<file path="config.mk">
export PLATFORM = asap7
export DESIGN_NAME = pc_sequencer
export DESIGN_NICKNAME = d
export VERILOG_FILES = /design/src/rtl/pc_sequencer_pkg.sv /design/src/rtl/pc_return_stack.sv /design/src/rtl/pc_sequencer.sv
export SDC_FILE = /design/constraint.sdc
export NUM_CORES = 1
export LEC_CHECK = 0
export BUFFER_PORTS_ARGS = -buffer_cell BUFx4_ASAP7_75t_R
export CELL_PAD_IN_SITES_DETAIL_PLACEMENT = 0
export CELL_PAD_IN_SITES_GLOBAL_PLACEMENT = 1
export CORE_MARGIN = 1.2
export CORE_UTILIZATION = 40
export CORNER = BC
export CTS_BUF_LIST = BUFx8_ASAP7_75t_R
export CTS_CLUSTER_SIZE = 20
export DETAILED_ROUTE_END_ITERATION = 12
export PLACE_DENSITY_LB_ADDON = 0.1
export SLEW_MARGIN = 20
export SYNTH_ARGS = -nofsm -noshare
export SYNTH_HDL_FRONTEND = slang
export SYNTH_SLANG_ARGS = --single-unit
</file>
<file path="constraint.sdc">
# times in ps, capacitances in fF
create_clock -name clk -period 330 [get_ports clk]
set_input_delay 66 -clock clk [delete_from_list [all_inputs] [get_ports clk]]
set_output_delay 66 -clock clk [all_outputs]
set_load 0.5 [all_outputs]
</file>
<file path="src/rtl/pc_sequencer_pkg.sv">
// Shared definitions for the fetch-address sequencer: parameter defaults and
// redirect-kind encodings used by the sequencer, its return stack and benches.
package pc_sequencer_pkg;

  localparam int ADDR_WIDTH_DEF   = 32;
  localparam int STEP_DEF         = 4;
  localparam int RESET_VECTOR_DEF = 0;
  localparam int RAS_DEPTH_DEF    = 4;

  typedef enum logic [1:0] {
    REDIR_BRANCH = 2'b00,
    REDIR_JUMP   = 2'b01,
    REDIR_CALL   = 2'b10,
    REDIR_RETURN = 2'b11
  } redir_e;

  // Bits that must be zero for an address to be STEP-aligned.
  function automatic logic [63:0] low_mask(input int step);
    return 64'(step - 1);
  endfunction

endpackage

</file>
<file path="src/rtl/pc_return_stack.sv">
// Circular return-address stack: a push past full overwrites the oldest entry,
// a pop on empty leaves everything alone; both events report a one-cycle pulse.
module pc_return_stack
  import pc_sequencer_pkg::*;
#(
  parameter int ADDR_WIDTH = ADDR_WIDTH_DEF,
  parameter int RAS_DEPTH  = RAS_DEPTH_DEF,
  localparam int PW = $clog2(RAS_DEPTH),
  localparam int CW = $clog2(RAS_DEPTH + 1)
) (
  input  logic                  clk,
  input  logic                  rst,
  input  logic                  push,
  input  logic                  pop,
  input  logic [ADDR_WIDTH-1:0] push_data,
  output logic [ADDR_WIDTH-1:0] top,
  output logic [CW-1:0]         count,
  output logic                  overflow,
  output logic                  underflow
);

  logic [RAS_DEPTH-1:0][ADDR_WIDTH-1:0] mem;
  logic [PW-1:0] ptr;      // next slot to write
  logic [PW-1:0] top_idx;
  logic          full;
  logic          empty;

  assign top_idx = ptr - PW'(1);
  assign top     = mem[top_idx];
  assign full    = (count == CW'(RAS_DEPTH));
  assign empty   = (count == '0);

  // Contents are don't-care after reset, so storage carries no reset.
  always_ff @(posedge clk) begin
    if (push) mem[ptr] <= push_data;
  end

  always_ff @(posedge clk) begin
    if (rst) begin
      ptr       <= '0;
      count     <= '0;
      overflow  <= 1'b0;
      underflow <= 1'b0;
    end else begin
      overflow  <= 1'b0;
      underflow <= 1'b0;
      if (push) begin
        ptr <= ptr + PW'(1);
        if (full) overflow <= 1'b1;
        else      count    <= count + CW'(1);
      end else if (pop) begin
        if (empty) begin
          underflow <= 1'b1;
        end else begin
          ptr   <= top_idx;
          count <= count - CW'(1);
        end
      end
    end
  end

endmodule

</file>
<file path="src/rtl/pc_sequencer.sv">
// Fetch-address generator: sequential increment, branch/jump/call/return
// redirects with alignment repair, stall hold and a circular return stack.
module pc_sequencer
  import pc_sequencer_pkg::*;
#(
  parameter int                   ADDR_WIDTH   = ADDR_WIDTH_DEF,
  parameter int                   STEP         = STEP_DEF,
  parameter logic [ADDR_WIDTH-1:0] RESET_VECTOR = ADDR_WIDTH'(RESET_VECTOR_DEF),
  parameter int                   RAS_DEPTH    = RAS_DEPTH_DEF,
  localparam int CW = $clog2(RAS_DEPTH + 1)
) (
  input  logic                  clk,
  input  logic                  rst,
  input  logic                  stall,
  input  logic                  redir_valid,
  input  logic [1:0]            redir_type,
  input  logic [ADDR_WIDTH-1:0] redir_target,
  output logic [ADDR_WIDTH-1:0] pc,
  output logic [CW-1:0]         ras_count,
  output logic                  ras_overflow,
  output logic                  ras_underflow,
  output logic                  align_err
);

  localparam logic [ADDR_WIDTH-1:0] LOW  = ADDR_WIDTH'(low_mask(STEP));
  localparam logic [ADDR_WIDTH-1:0] INCR = ADDR_WIDTH'(STEP);

  redir_e                rtype;
  logic [ADDR_WIDTH-1:0] pc_seq;
  logic [ADDR_WIDTH-1:0] raw_addr;
  logic [ADDR_WIDTH-1:0] pc_nxt;
  logic [ADDR_WIDTH-1:0] ras_top;
  logic                  take;
  logic                  ras_push;
  logic                  ras_pop;
  logic                  align_nxt;

  assign rtype  = redir_e'(redir_type);
  assign pc_seq = pc + INCR;
  assign take   = redir_valid && !stall;

  always_comb begin
    pc_nxt    = pc_seq;
    raw_addr  = redir_target;
    ras_push  = 1'b0;
    ras_pop   = 1'b0;
    align_nxt = 1'b0;
    if (stall) begin
      pc_nxt = pc;
    end else if (take) begin
      case (rtype)
        REDIR_BRANCH: raw_addr = pc + redir_target;
        REDIR_JUMP:   raw_addr = redir_target;
        REDIR_CALL: begin
          raw_addr = redir_target;
          ras_push = 1'b1;
        end
        REDIR_RETURN: ras_pop = 1'b1;
        default:      raw_addr = redir_target;
      endcase
      // Returns pull an address that was aligned when pushed; others get repaired.
      if (rtype == REDIR_RETURN) begin
        pc_nxt = (ras_count != '0) ? ras_top : pc_seq;
      end else begin
        pc_nxt    = raw_addr & ~LOW;
        align_nxt = |(raw_addr & LOW);
      end
    end
  end

  always_ff @(posedge clk) begin
    if (rst) begin
      pc        <= RESET_VECTOR;
      align_err <= 1'b0;
    end else begin
      pc        <= pc_nxt;
      align_err <= align_nxt;
    end
  end

  pc_return_stack #(
    .ADDR_WIDTH (ADDR_WIDTH),
    .RAS_DEPTH  (RAS_DEPTH)
  ) u_ras (
    .clk       (clk),
    .rst       (rst),
    .push      (ras_push),
    .pop       (ras_pop),
    .push_data (pc_seq),
    .top       (ras_top),
    .count     (ras_count),
    .overflow  (ras_overflow),
    .underflow (ras_underflow)
  );

endmodule
</file>
==> results.toml, run 1 <==
[clock_network]
clk_path_buf_depth = 2
cts_root_buf = "BUFx8"
clk_latency_ps = 52
cts.clk_slew.worst_paths_ps = 14
cts-resized-gates = 0
cts_inserted_buffers = 17
hold_buffers = 0
clkSinkCount = 168
tritoncts = "built"
htree_levels = 4
cts_setup_buffers = 0

[synthesis]
ys_warn_count = 1
async_flop_share_pct = 0
synthFlopType = "DFFHQNx1"
syn_area_um2 = 164.7
ys_ff_latch = 168
synth_largest_area_cell = "DFFHQNx1"
yosys.cell_types.count = 35
synth_area_leaders = "DFFHQNx1 (30%), AO21x1 (10%), XNOR2x2 (8.6%), AND2x2 (5.5%), NOR2x1 (5.3%)"
synth_area_per_cell_um2 = 0.1210
synth_fp_nets = 1400
ys_seq_area_share_pct = 29.75
synth_top_cell_area_share_pct = 29.75
synth.most_common_cell = "AO21x1"
synth_common_cells = "AO21x1 (193), DFFHQNx1 (168), INVx1 (109)"
syn_inst = 1361

[sta]
post-route-min-period_ps = 312.7
fin_skew_ps = 5.665
min_period_over_period_pct = 94.77
relSlewSlack_pct = 59.57
hold_viol_final = 0
slew_violations = 0
whs_ps = 43.02
rsz0062_at_grt = "false"
fmax_mhz = 3198
worstMarginPinSlew_ps = 129.4
report.final.setup_viol = 0
timing.final.ws_setup_ps = 17.26

[detailed_routing]
ant_nets = 0
num_vias = 12440
drt_iter0_drc = 226
first_pass_iters = 4
via_per_inst = 7.777
drc = 0
wl_per_cell_um = 2.610
wl_mm = 4.173

[setup_path]
arrival_ps = 360
timing.rr.end = "pc[31]$_SDFFE_PP0N_"
crit_buf_inv = 0
ff2ff_setup_slack_ps = 17
cp.depth = 10
cp-start-kind = "flip-flop"
critPathRequiredTime_ps = 377
path_common_cell = "OR4x1"
critPathMaxFanout = 3
slowest_stage = "DFFHQNx1"
critPathKind = "reg -> reg"
worstPathCellList = "OR5x1 -> OR4x1 -> OR4x1 -> OR4x1 -> OR3x1 -> OR3x1 -> NOR2x1 -> XNOR2x2 -> AO221x1 -> OA211x2"
endpoint_kind = "flip-flop"
crit_end = "pc[31]$_SDFFE_PP0N_"
crit_start = "pc[6]$_SDFFE_PP0N_"
critical-path-top-delay-family = "simple AND/OR/NAND/NOR gates"
r2r_start = "pc[6]$_SDFFE_PP0N_"
ff2ff_path_depth = 10
max_stage_delay_ps = 39

[global_route]
first_global_vias = 11020
grt_max_degree = 65
grt_usage_pct = 9.723
grt_overflow_total = 0
grt_first_pass_wirelength_mm = 6.234

[floorplanning]
ios = 76
rows = 74
initial_core_util_pct = 40.82
die_height_um = 22.69
fp.dieArea_um2 = 514.9
coreArea_um2 = 403.5
fp.dieW_um = 22.69

[cells_and_area]
n_antenna_cell = 0
layout-drive-gt1-share_pct = 38.32
area_growth_pct = 9.994
nets = 1477

[place]
post-place-ws_ps = -0.7048
io_buffers = 75
place_hpwl_mm = 3.118
gp_congestion = 0.5742

[outcome]
status = "finished clean"

[min_path]
whs_path_depth = 3
hold_path.class = "in -> reg"

[power_and_ir_drop]
ir_drop_mv = 4.206
p_leak_nw = 129.0
p_per_area_nw_per_um2 = 11870

[flow_run]
cap_violations = 0
## state kept, by name, summed over array words and instances, names as in the netlist
register	flops
align_err	1
u_ras.count	3
u_ras.mem	128
u_ras.underflow	1
u_ras.ptr	2
u_ras.overflow	1
pc	32
## final cells by class
cell class | instances | area, µm²
Fill cell | 2171 | 222.4
Multi-Input combinational cell | 995 | 104.5
Sequential cell | 168 | 49.00
Timing Repair Buffer | 147 | 14.36
Inverter | 109 | 4.768
Tap cell | 148 | 4.316
Clock buffer | 20 | 3.499
Clock inverter | 12 | 0.7290
## where the power goes
part,internal [mW],switching (mW)
logic,0.338,0.281
clock network,0.286,0.285
registers,0.898,0.0644
total,1.52,0.630
## layout by cell type (no fill, tap or decap), drive strengths merged, types with 3 or more instances in the layout
cell type and instances:
OR4 10, OA31 3, OR5 4, AND3 32, AND4 7, XNOR2 88
AO21 193, AOI221 3, AND2 104, AO22 21, DFFHQN 168, AOI21 11
AO221 34, AOI211 6, INV 121, NOR2 100, XOR2 4, NAND3 3
MAJ 9, BUF 167, AO32 13, OA21 56, OAI21 41, NOR3 4
OR2 48, NAND2 99, OR3 31, AND5 3, OA211 60
## kinds of logic after synthesis
group           Yosys count  synth area share, %
fa+ha+maj                10               0.8410
buf+inv                 198                6.843
simple gates            445                24.22
flops                   168                29.75
xor+xnor                 92                8.959
compound gates          448                29.39
## worst register-to-register path, stage delays in order (launching register included)
cell and delay (ps):
DFFHQNx1 39, OR5x1 37, OR4x1 32, OR4x1 32, OR4x1 32, OR3x1 28, OR3x1 27, NOR2x1 10
XNOR2x2 27, AO221x1 22, OA211x2 22
## layer usage
| layer | GRT usage [%] | wire (µm) |
|---|---|---|
| M3 | 18.85 | 1938 |
| M5 | 1.824 | 81 |
| M6 | 0 | 0 |
| M4 | 1.889 | 252 |
| M2 | 24.74 | 1901 |
| M7 | 0 | 0 |
## worst min path at each step
stage	startpoint	to
CTS	redir_target[23]	pc[23]$_SDFFE_PP0N_
global route	redir_target[23]	pc[23]$_SDFFE_PP0N_
global placement	u_ras.mem[75]$_DFFE_PP_	u_ras.mem[75]$_DFFE_PP_
floorplan	u_ras.count[2]$_SDFFE_PP0P_	u_ras.overflow$_SDFF_PP0_
detailed placement	u_ras.mem[75]$_DFFE_PP_	u_ras.mem[75]$_DFFE_PP_
finish	redir_target[23]	pc[23]$_SDFFE_PP0N_
## per-stage QoR
step / std cells / setup TNS [ps] / util (%) / power [mW] / instance area, µm²
after floorplan: 1361 / -13.88 / - / 1.480 / 164.7
after global placement: 1567 / 0 / 43.85 / 1.603 / 176.9
after detailed placement: 1567 / -1.165 / 43.85 / 1.603 / 176.9
after CTS: 1599 / 0 / 44.89 / 2.162 / 181.2
after global routing: 1599 / 0 / 44.89 / 2.216 / 181.2
final: 1599 / 0 / 44.89 / 2.151 / 181.2
No activity file was read; power rests on OpenSTA's default activity.
==> inputs of run 2 (changes only) <==
--- a/config.mk
+++ b/config.mk
@@ -5,6 +5,7 @@
 export SDC_FILE = /design/constraint.sdc
 export NUM_CORES = 1
 export LEC_CHECK = 0
+export ABC_AREA = 1
 export BUFFER_PORTS_ARGS = -buffer_cell BUFx4_ASAP7_75t_R
 export CELL_PAD_IN_SITES_DETAIL_PLACEMENT = 0
 export CELL_PAD_IN_SITES_GLOBAL_PLACEMENT = 1
==> results.toml, run 2 <==
[setup_path]
endpoint_kind = "flip-flop"
r2r_start = "pc[4]$_SDFFE_PP0N_"
crit_start = "pc[4]$_SDFFE_PP0N_"
critPathRequiredTime_ps = 368
critPathKind = "reg -> reg"
arrival_ps = 312
ff2ff_path_depth = 12
cp-start-kind = "flip-flop"
critPathMaxFanout = 6

[cells_and_area]
layout_common_cells = "INVx1 (285), NOR2x1 (241), AO21x1 (171), DFFHQNx1 (168), NAND2x1 (120)"
n_antenna_cell = 0
nets = 1689
area_growth_pct = 6.302
layout_commonest_cell = "INVx1"
reg_top3 = "u_ras.mem: 128 flops, pc: 32 flops, u_ras.count: 3 flops"
largest_reg_flops = 128
filler_cell_count = 2535
top_register = "u_ras.mem"
layout-drive-gt1-share_pct = 20.52

[synthesis]
synth_top_cell_area_share_pct = 26.67
synth_area_per_cell_um2 = 0.1133
synth_area_leaders = "DFFHQNx1 (27%), NOR2x1 (11%), AO21x1 (8.1%), INVx1 (6.7%), OAI21x1 (6.3%)"
ys_seq_area_share_pct = 26.67
synth_common_cells = "INVx1 (283), NOR2x1 (241), AO21x1 (171)"
ys_warn_count = 1
async_flop_share_pct = 0
yosys.cell_types.count = 39
synth_largest_area_cell = "DFFHQNx1"
synth.most_common_cell = "INVx1"
synthFlopType = "DFFHQNx1"
syn_inst = 1622
syn_area_um2 = 183.7
synth_fp_nets = 1661
ys_ff_latch = 168

[clock_network]
cts_root_buf = "BUFx8"
cts.clk_slew.worst_paths_ps = 14
htree_levels = 4
tritoncts = "built"
clk_path_buf_depth = 2
cts_inserted_buffers = 17
cts_setup_buffers = 0
clk_latency_ps = 50
hold_buffers = 0
cts-resized-gates = 0
clkSinkCount = 168

[place]
place_hpwl_mm = 3.518
io_buffers = 75
post-place-ws_ps = 43.06
gp_congestion = 0.5953

[global_route]
grt_max_degree = 44
grt_usage_pct = 9.416
first_global_vias = 11490
grt_first_pass_wirelength_mm = 6.603
grt_overflow_total = 0

[detailed_routing]
wl_mm = 4.449
num_vias = 12870
drt_iter0_drc = 207
via_per_inst = 7.081
wl_m2_mm = 2.018
dr_wl_m3_mm = 2.093
drc = 0
wl_m4_um = 219
ant_nets = 0
wl_per_cell_um = 2.447
first_pass_iters = 4

[power_and_ir_drop]
switching_power_mw = 0.6662
pwr-share-clk_pct = 28.1
p_comb_share_pct = 28.4
p_leak_nw = 124.5
power.internal_mw = 1.442
ir_drop_mv = 3.749
power_frac_seq_pct = 43.6
p_sw_share_pct = 31.60
p_per_area_nw_per_um2 = 10800

[sta]
worstMarginPinSlew_ps = 137.0
fmax_mhz = 3648
whs_ps = 36.55
relSlewSlack_pct = 57.19
fin_skew_ps = 3.395
rsz0062_at_grt = "false"
hold_viol_final = 0
report.final.setup_viol = 0
min_period_over_period_pct = 83.07
timing.final.ws_setup_ps = 55.87
slew_violations = 0
tns_ps = 0
post-route-min-period_ps = 274.1

[floorplanning]
fp.dieW_um = 23.83
ios = 76
die_height_um = 23.83
fp.dieArea_um2 = 567.9
rows = 78
coreArea_um2 = 450.3
initial_core_util_pct = 40.79

[outcome]
status = "finished clean"

[min_path]
hold_path.class = "in -> reg"
hold_start = "redir_valid"
whs_path_depth = 3

[flow_run]
cap_violations = 0
-- run 2: changes by cell type in the layout (fill, tap and decap cells not counted), moves of 56 or more --
cell     previous run  this run
XNOR2x2            88        32
NOR2x1            100       241
XOR2x2              4        65
OA211x2            60         1
OAI21x1            41       100
INVx1             113       285
AND2x2            104        23
AOI21x1            11        99
-- run 2: metrics by stage --
step | power (mW) | instances | area, µm² | utilization (%)
floorplan | 1.449 | 1622 | 183.7 | -
global placement | 1.542 | 1787 | 190.8 | 42.38
detailed placement | 1.542 | 1787 | 190.8 | 42.38
CTS | 2.125 | 1818 | 195.3 | 43.36
global route | 2.175 | 1818 | 195.3 | 43.36
finish | 2.108 | 1818 | 195.3 | 43.36
-- run 2: worst paths after layout --
path                                    to  slack [ps]
setup / recovery   u_ras.mem[95]$_DFFE_PP_          56
hold / removal          pc[3]$_SDFFE_PP0N_          37
hold reg to reg   u_ras.mem[103]$_DFFE_PP_          44
setup reg to reg   u_ras.mem[95]$_DFFE_PP_          56
-- run 2: power by group through the flow --
stage / sequential [mW] / combinational [mW] / clock, mW
final: 0.919 / 0.598 / 0.592
after global routing: 0.922 / 0.626 / 0.627
after CTS: 0.919 / 0.600 / 0.605
after detailed placement: 0.944 / 0.598 / 0
after global placement: 0.944 / 0.598 / 0
after floorplan: 0.918 / 0.530 / 0
-- run 2: cells by family (layout without fill, tap and decap cells) --
group / count (synthesis) / in the layout / synth area share [%]
flops: 168 / 168 / 26.67
compound gates: 511 / 511 / 30.34
simple gates: 460 / 460 / 23.15
fa+ha+maj: 1 / 1 / 0.1111
xor+xnor: 98 / 98 / 8.563
buf+inv: 384 / 424 / 11.17
-- run 2: layer usage --
layer | vias up | GRT usage [%] | share of wire (%)
M1 | 5227 | - | -
M2 | 7126 | 23.82 | 45
M3 | 425 | 18.41 | 47
M4 | 95 | 1.409 | 4.9
M5 | 0 | 2.124 | 2.6
M6 | 0 | 0 | 0
M7 | - | 0 | 0
-- run 2: layout make-up --
cell class	count	area (µm²)	area share, %
flip-flops and latches	168	48.99	25.09
repair buffers	102	10.19	5.219
clock buffers	22	3.849	1.971
clock inverters	9	0.5978	0.3061
inverters	291	12.90	6.607
multi-input cells	1070	114.2	58.48
well taps	156	4.549	2.329
-- run 2: critical path, cell delays in order, from the launching register on --
cell,delay (ps)
DFFHQNx1,63
INVx6,12
AND2x4,18
NAND2x2,12
NOR2x2,14
AND2x4,21
NAND2x2,12
NOR2x2,21
NAND2x2,25
NOR2x2,15
NOR2x2,13
NOR2x2,16
AOI21x1,11
==> inputs of run 3 (changes only) <==
==> constraint.sdc (replaced) <==
# times in ps, capacitances in fF
create_clock -name clk -period 290 [get_ports clk]
set_input_delay 58 -clock clk [delete_from_list [all_inputs] [get_ports clk]]
set_output_delay 58 -clock clk [all_outputs]
set_load 0.5 [all_outputs]
==> results.toml, run 3 (synthesized netlist as in run 2, its figures left out) <==
[outcome]
status = "finished clean"

[floorplanning]
fp.dieW_um = 23.83
die_height_um = 23.83
initial_core_util_pct = 40.79
coreArea_um2 = 450.3
ios = 76
rows = 78
fp.dieArea_um2 = 567.9

[place]
dpl_cell_area_um2 = 192.9
place_hpwl_mm = 3.536
dp_cells = 1808
io_buffers = 75
gp_congestion = 0.6002
post-place-ws_ps = 11.34

[sta]
tns_ps = 0
slew_violations = 0
min_period_over_period_pct = 91.23
worstMarginPinSlew_ps = 127.1
fin_skew_ps = 4.419
rsz0062_at_grt = "false"
hold_viol_final = 0
relSlewSlack_pct = 60.29
timing.final.ws_setup_ps = 25.44
report.final.setup_viol = 0
post-route-min-period_ps = 264.6
fmax_mhz = 3780

[cells_and_area]
reg_top3 = "u_ras.mem: 128 flops, pc: 32 flops, u_ras.count: 3 flops"
layout_common_cells = "INVx1 (283), NOR2x1 (241), AO21x1 (171), DFFHQNx1 (168), NAND2x1 (120)"
nets = 1710
finalInstanceArea_um2 = 197.4
layout_commonest_cell = "INVx1"
layout-drive-gt1-share_pct = 21.67
area_growth_pct = 7.429
stdcell_count = 1840
n_antenna_cell = 0
largest_reg_flops = 128
top_register = "u_ras.mem"

[flow_run]
cap_violations = 0

[power_and_ir_drop]
ir_drop_mv = 4.541
pwr-share-clk_pct = 27.3
power_frac_seq_pct = 43.4
p_leak_nw = 127.0
p_sw_share_pct = 33.40
p_comb_share_pct = 29.3
power.internal_mw = 1.589
switching_power_mw = 0.7970
p_per_area_nw_per_um2 = 12090

[setup_path]
ff2ff_setup_slack_ps = 25
arrival_ps = 304
critPathMaxFanout = 6
cp-start-kind = "flip-flop"
endpoint_kind = "flip-flop"
ff2ff_path_depth = 12
critPathRequiredTime_ps = 329
critPathKind = "reg -> reg"

[min_path]
whs_path_depth = 3
hold_path.class = "in -> reg"

[detailed_routing]
drt_iter0_drc = 228
via_per_inst = 7.095
drc = 0
first_pass_iters = 4
wl_mm = 4.425
num_vias = 13060
ant_nets = 0
wl_per_cell_um = 2.405

[clock_network]
clk_path_buf_depth = 2
cts_root_buf = "BUFx8"
tritoncts = "built"
clk_latency_ps = 51
htree_levels = 4
cts-resized-gates = 0
cts_inserted_buffers = 17
cts.clk_slew.worst_paths_ps = 15
clkSinkCount = 168
hold_buffers = 0
cts_setup_buffers = 0

[global_route]
grt_first_pass_wirelength_mm = 6.656
grt_usage_pct = 9.450
grt_overflow_total = 0
grt_max_degree = 43
first_global_vias = 11610
run 3: per-stage QoR:
step / utilization [%] / power (mW) / hold slack (ps)
after floorplan: - / 1.649 / 42.88
after global placement: 42.84 / 1.764 / 43.84
after detailed placement: 42.84 / 1.763 / 43.94
after CTS: 43.82 / 2.402 / 25.60
after global routing: 43.82 / 2.463 / 26.23
final: 43.82 / 2.386 / 28.28
run 3: final timing paths:
| kind | from | to |
|---|---|---|
| setup / recovery | pc[4]$_SDFFE_PP0N_ | u_ras.mem[127]$_DFFE_PP_ |
| setup reg to reg | pc[4]$_SDFFE_PP0N_ | u_ras.mem[127]$_DFFE_PP_ |
| hold reg to reg | u_ras.mem[100]$_DFFE_PP_ | u_ras.mem[100]$_DFFE_PP_ |
| hold / removal | redir_valid | pc[3]$_SDFFE_PP0N_ |
run 3: power groups by stage:
stage	Combinational, mW	Sequential, mW	Clock [mW]
floorplan	0.604	1.04	0
global placement	0.698	1.07	0
detailed placement	0.697	1.07	0
CTS	0.700	1.04	0.664
global route	0.732	1.04	0.691
finish	0.698	1.04	0.652
run 3: routing by layer:
layer  part of all wire [%]  track usage, %  wire length (µm)
M7                        0               0                 0
M3                       47           18.58              2071
M5                      2.2           1.721                96
M6                        0               0                 0
M4                      4.5           1.430               198
M2                       47           24.12              2058
run 3: cell type report:
| class | count | area [µm²] |
|---|---|---|
| multi-input cells | 1070 | 114.2 |
| fillers | 2422 | 253.0 |
| inverters | 291 | 12.90 |
| repair buffers | 123 | 12.26 |
| clock inverters | 15 | 1.473 |
| clock buffers | 17 | 2.974 |
| flip-flops and latches | 168 | 48.99 |
| well taps | 156 | 4.549 |
run 3: critical path, cell delays in order (launching register included):
cell      delay, ps
DFFHQNx1         63
INVx6             8
AND2x4           16
NAND2x2          12
NOR2x2           14
AND2x4           21
NAND2x2          12
NOR2x2           20
NAND2x2          25
NOR2x2           15
NOR2x2           12
NOR2x2           16
AOI21x1          11
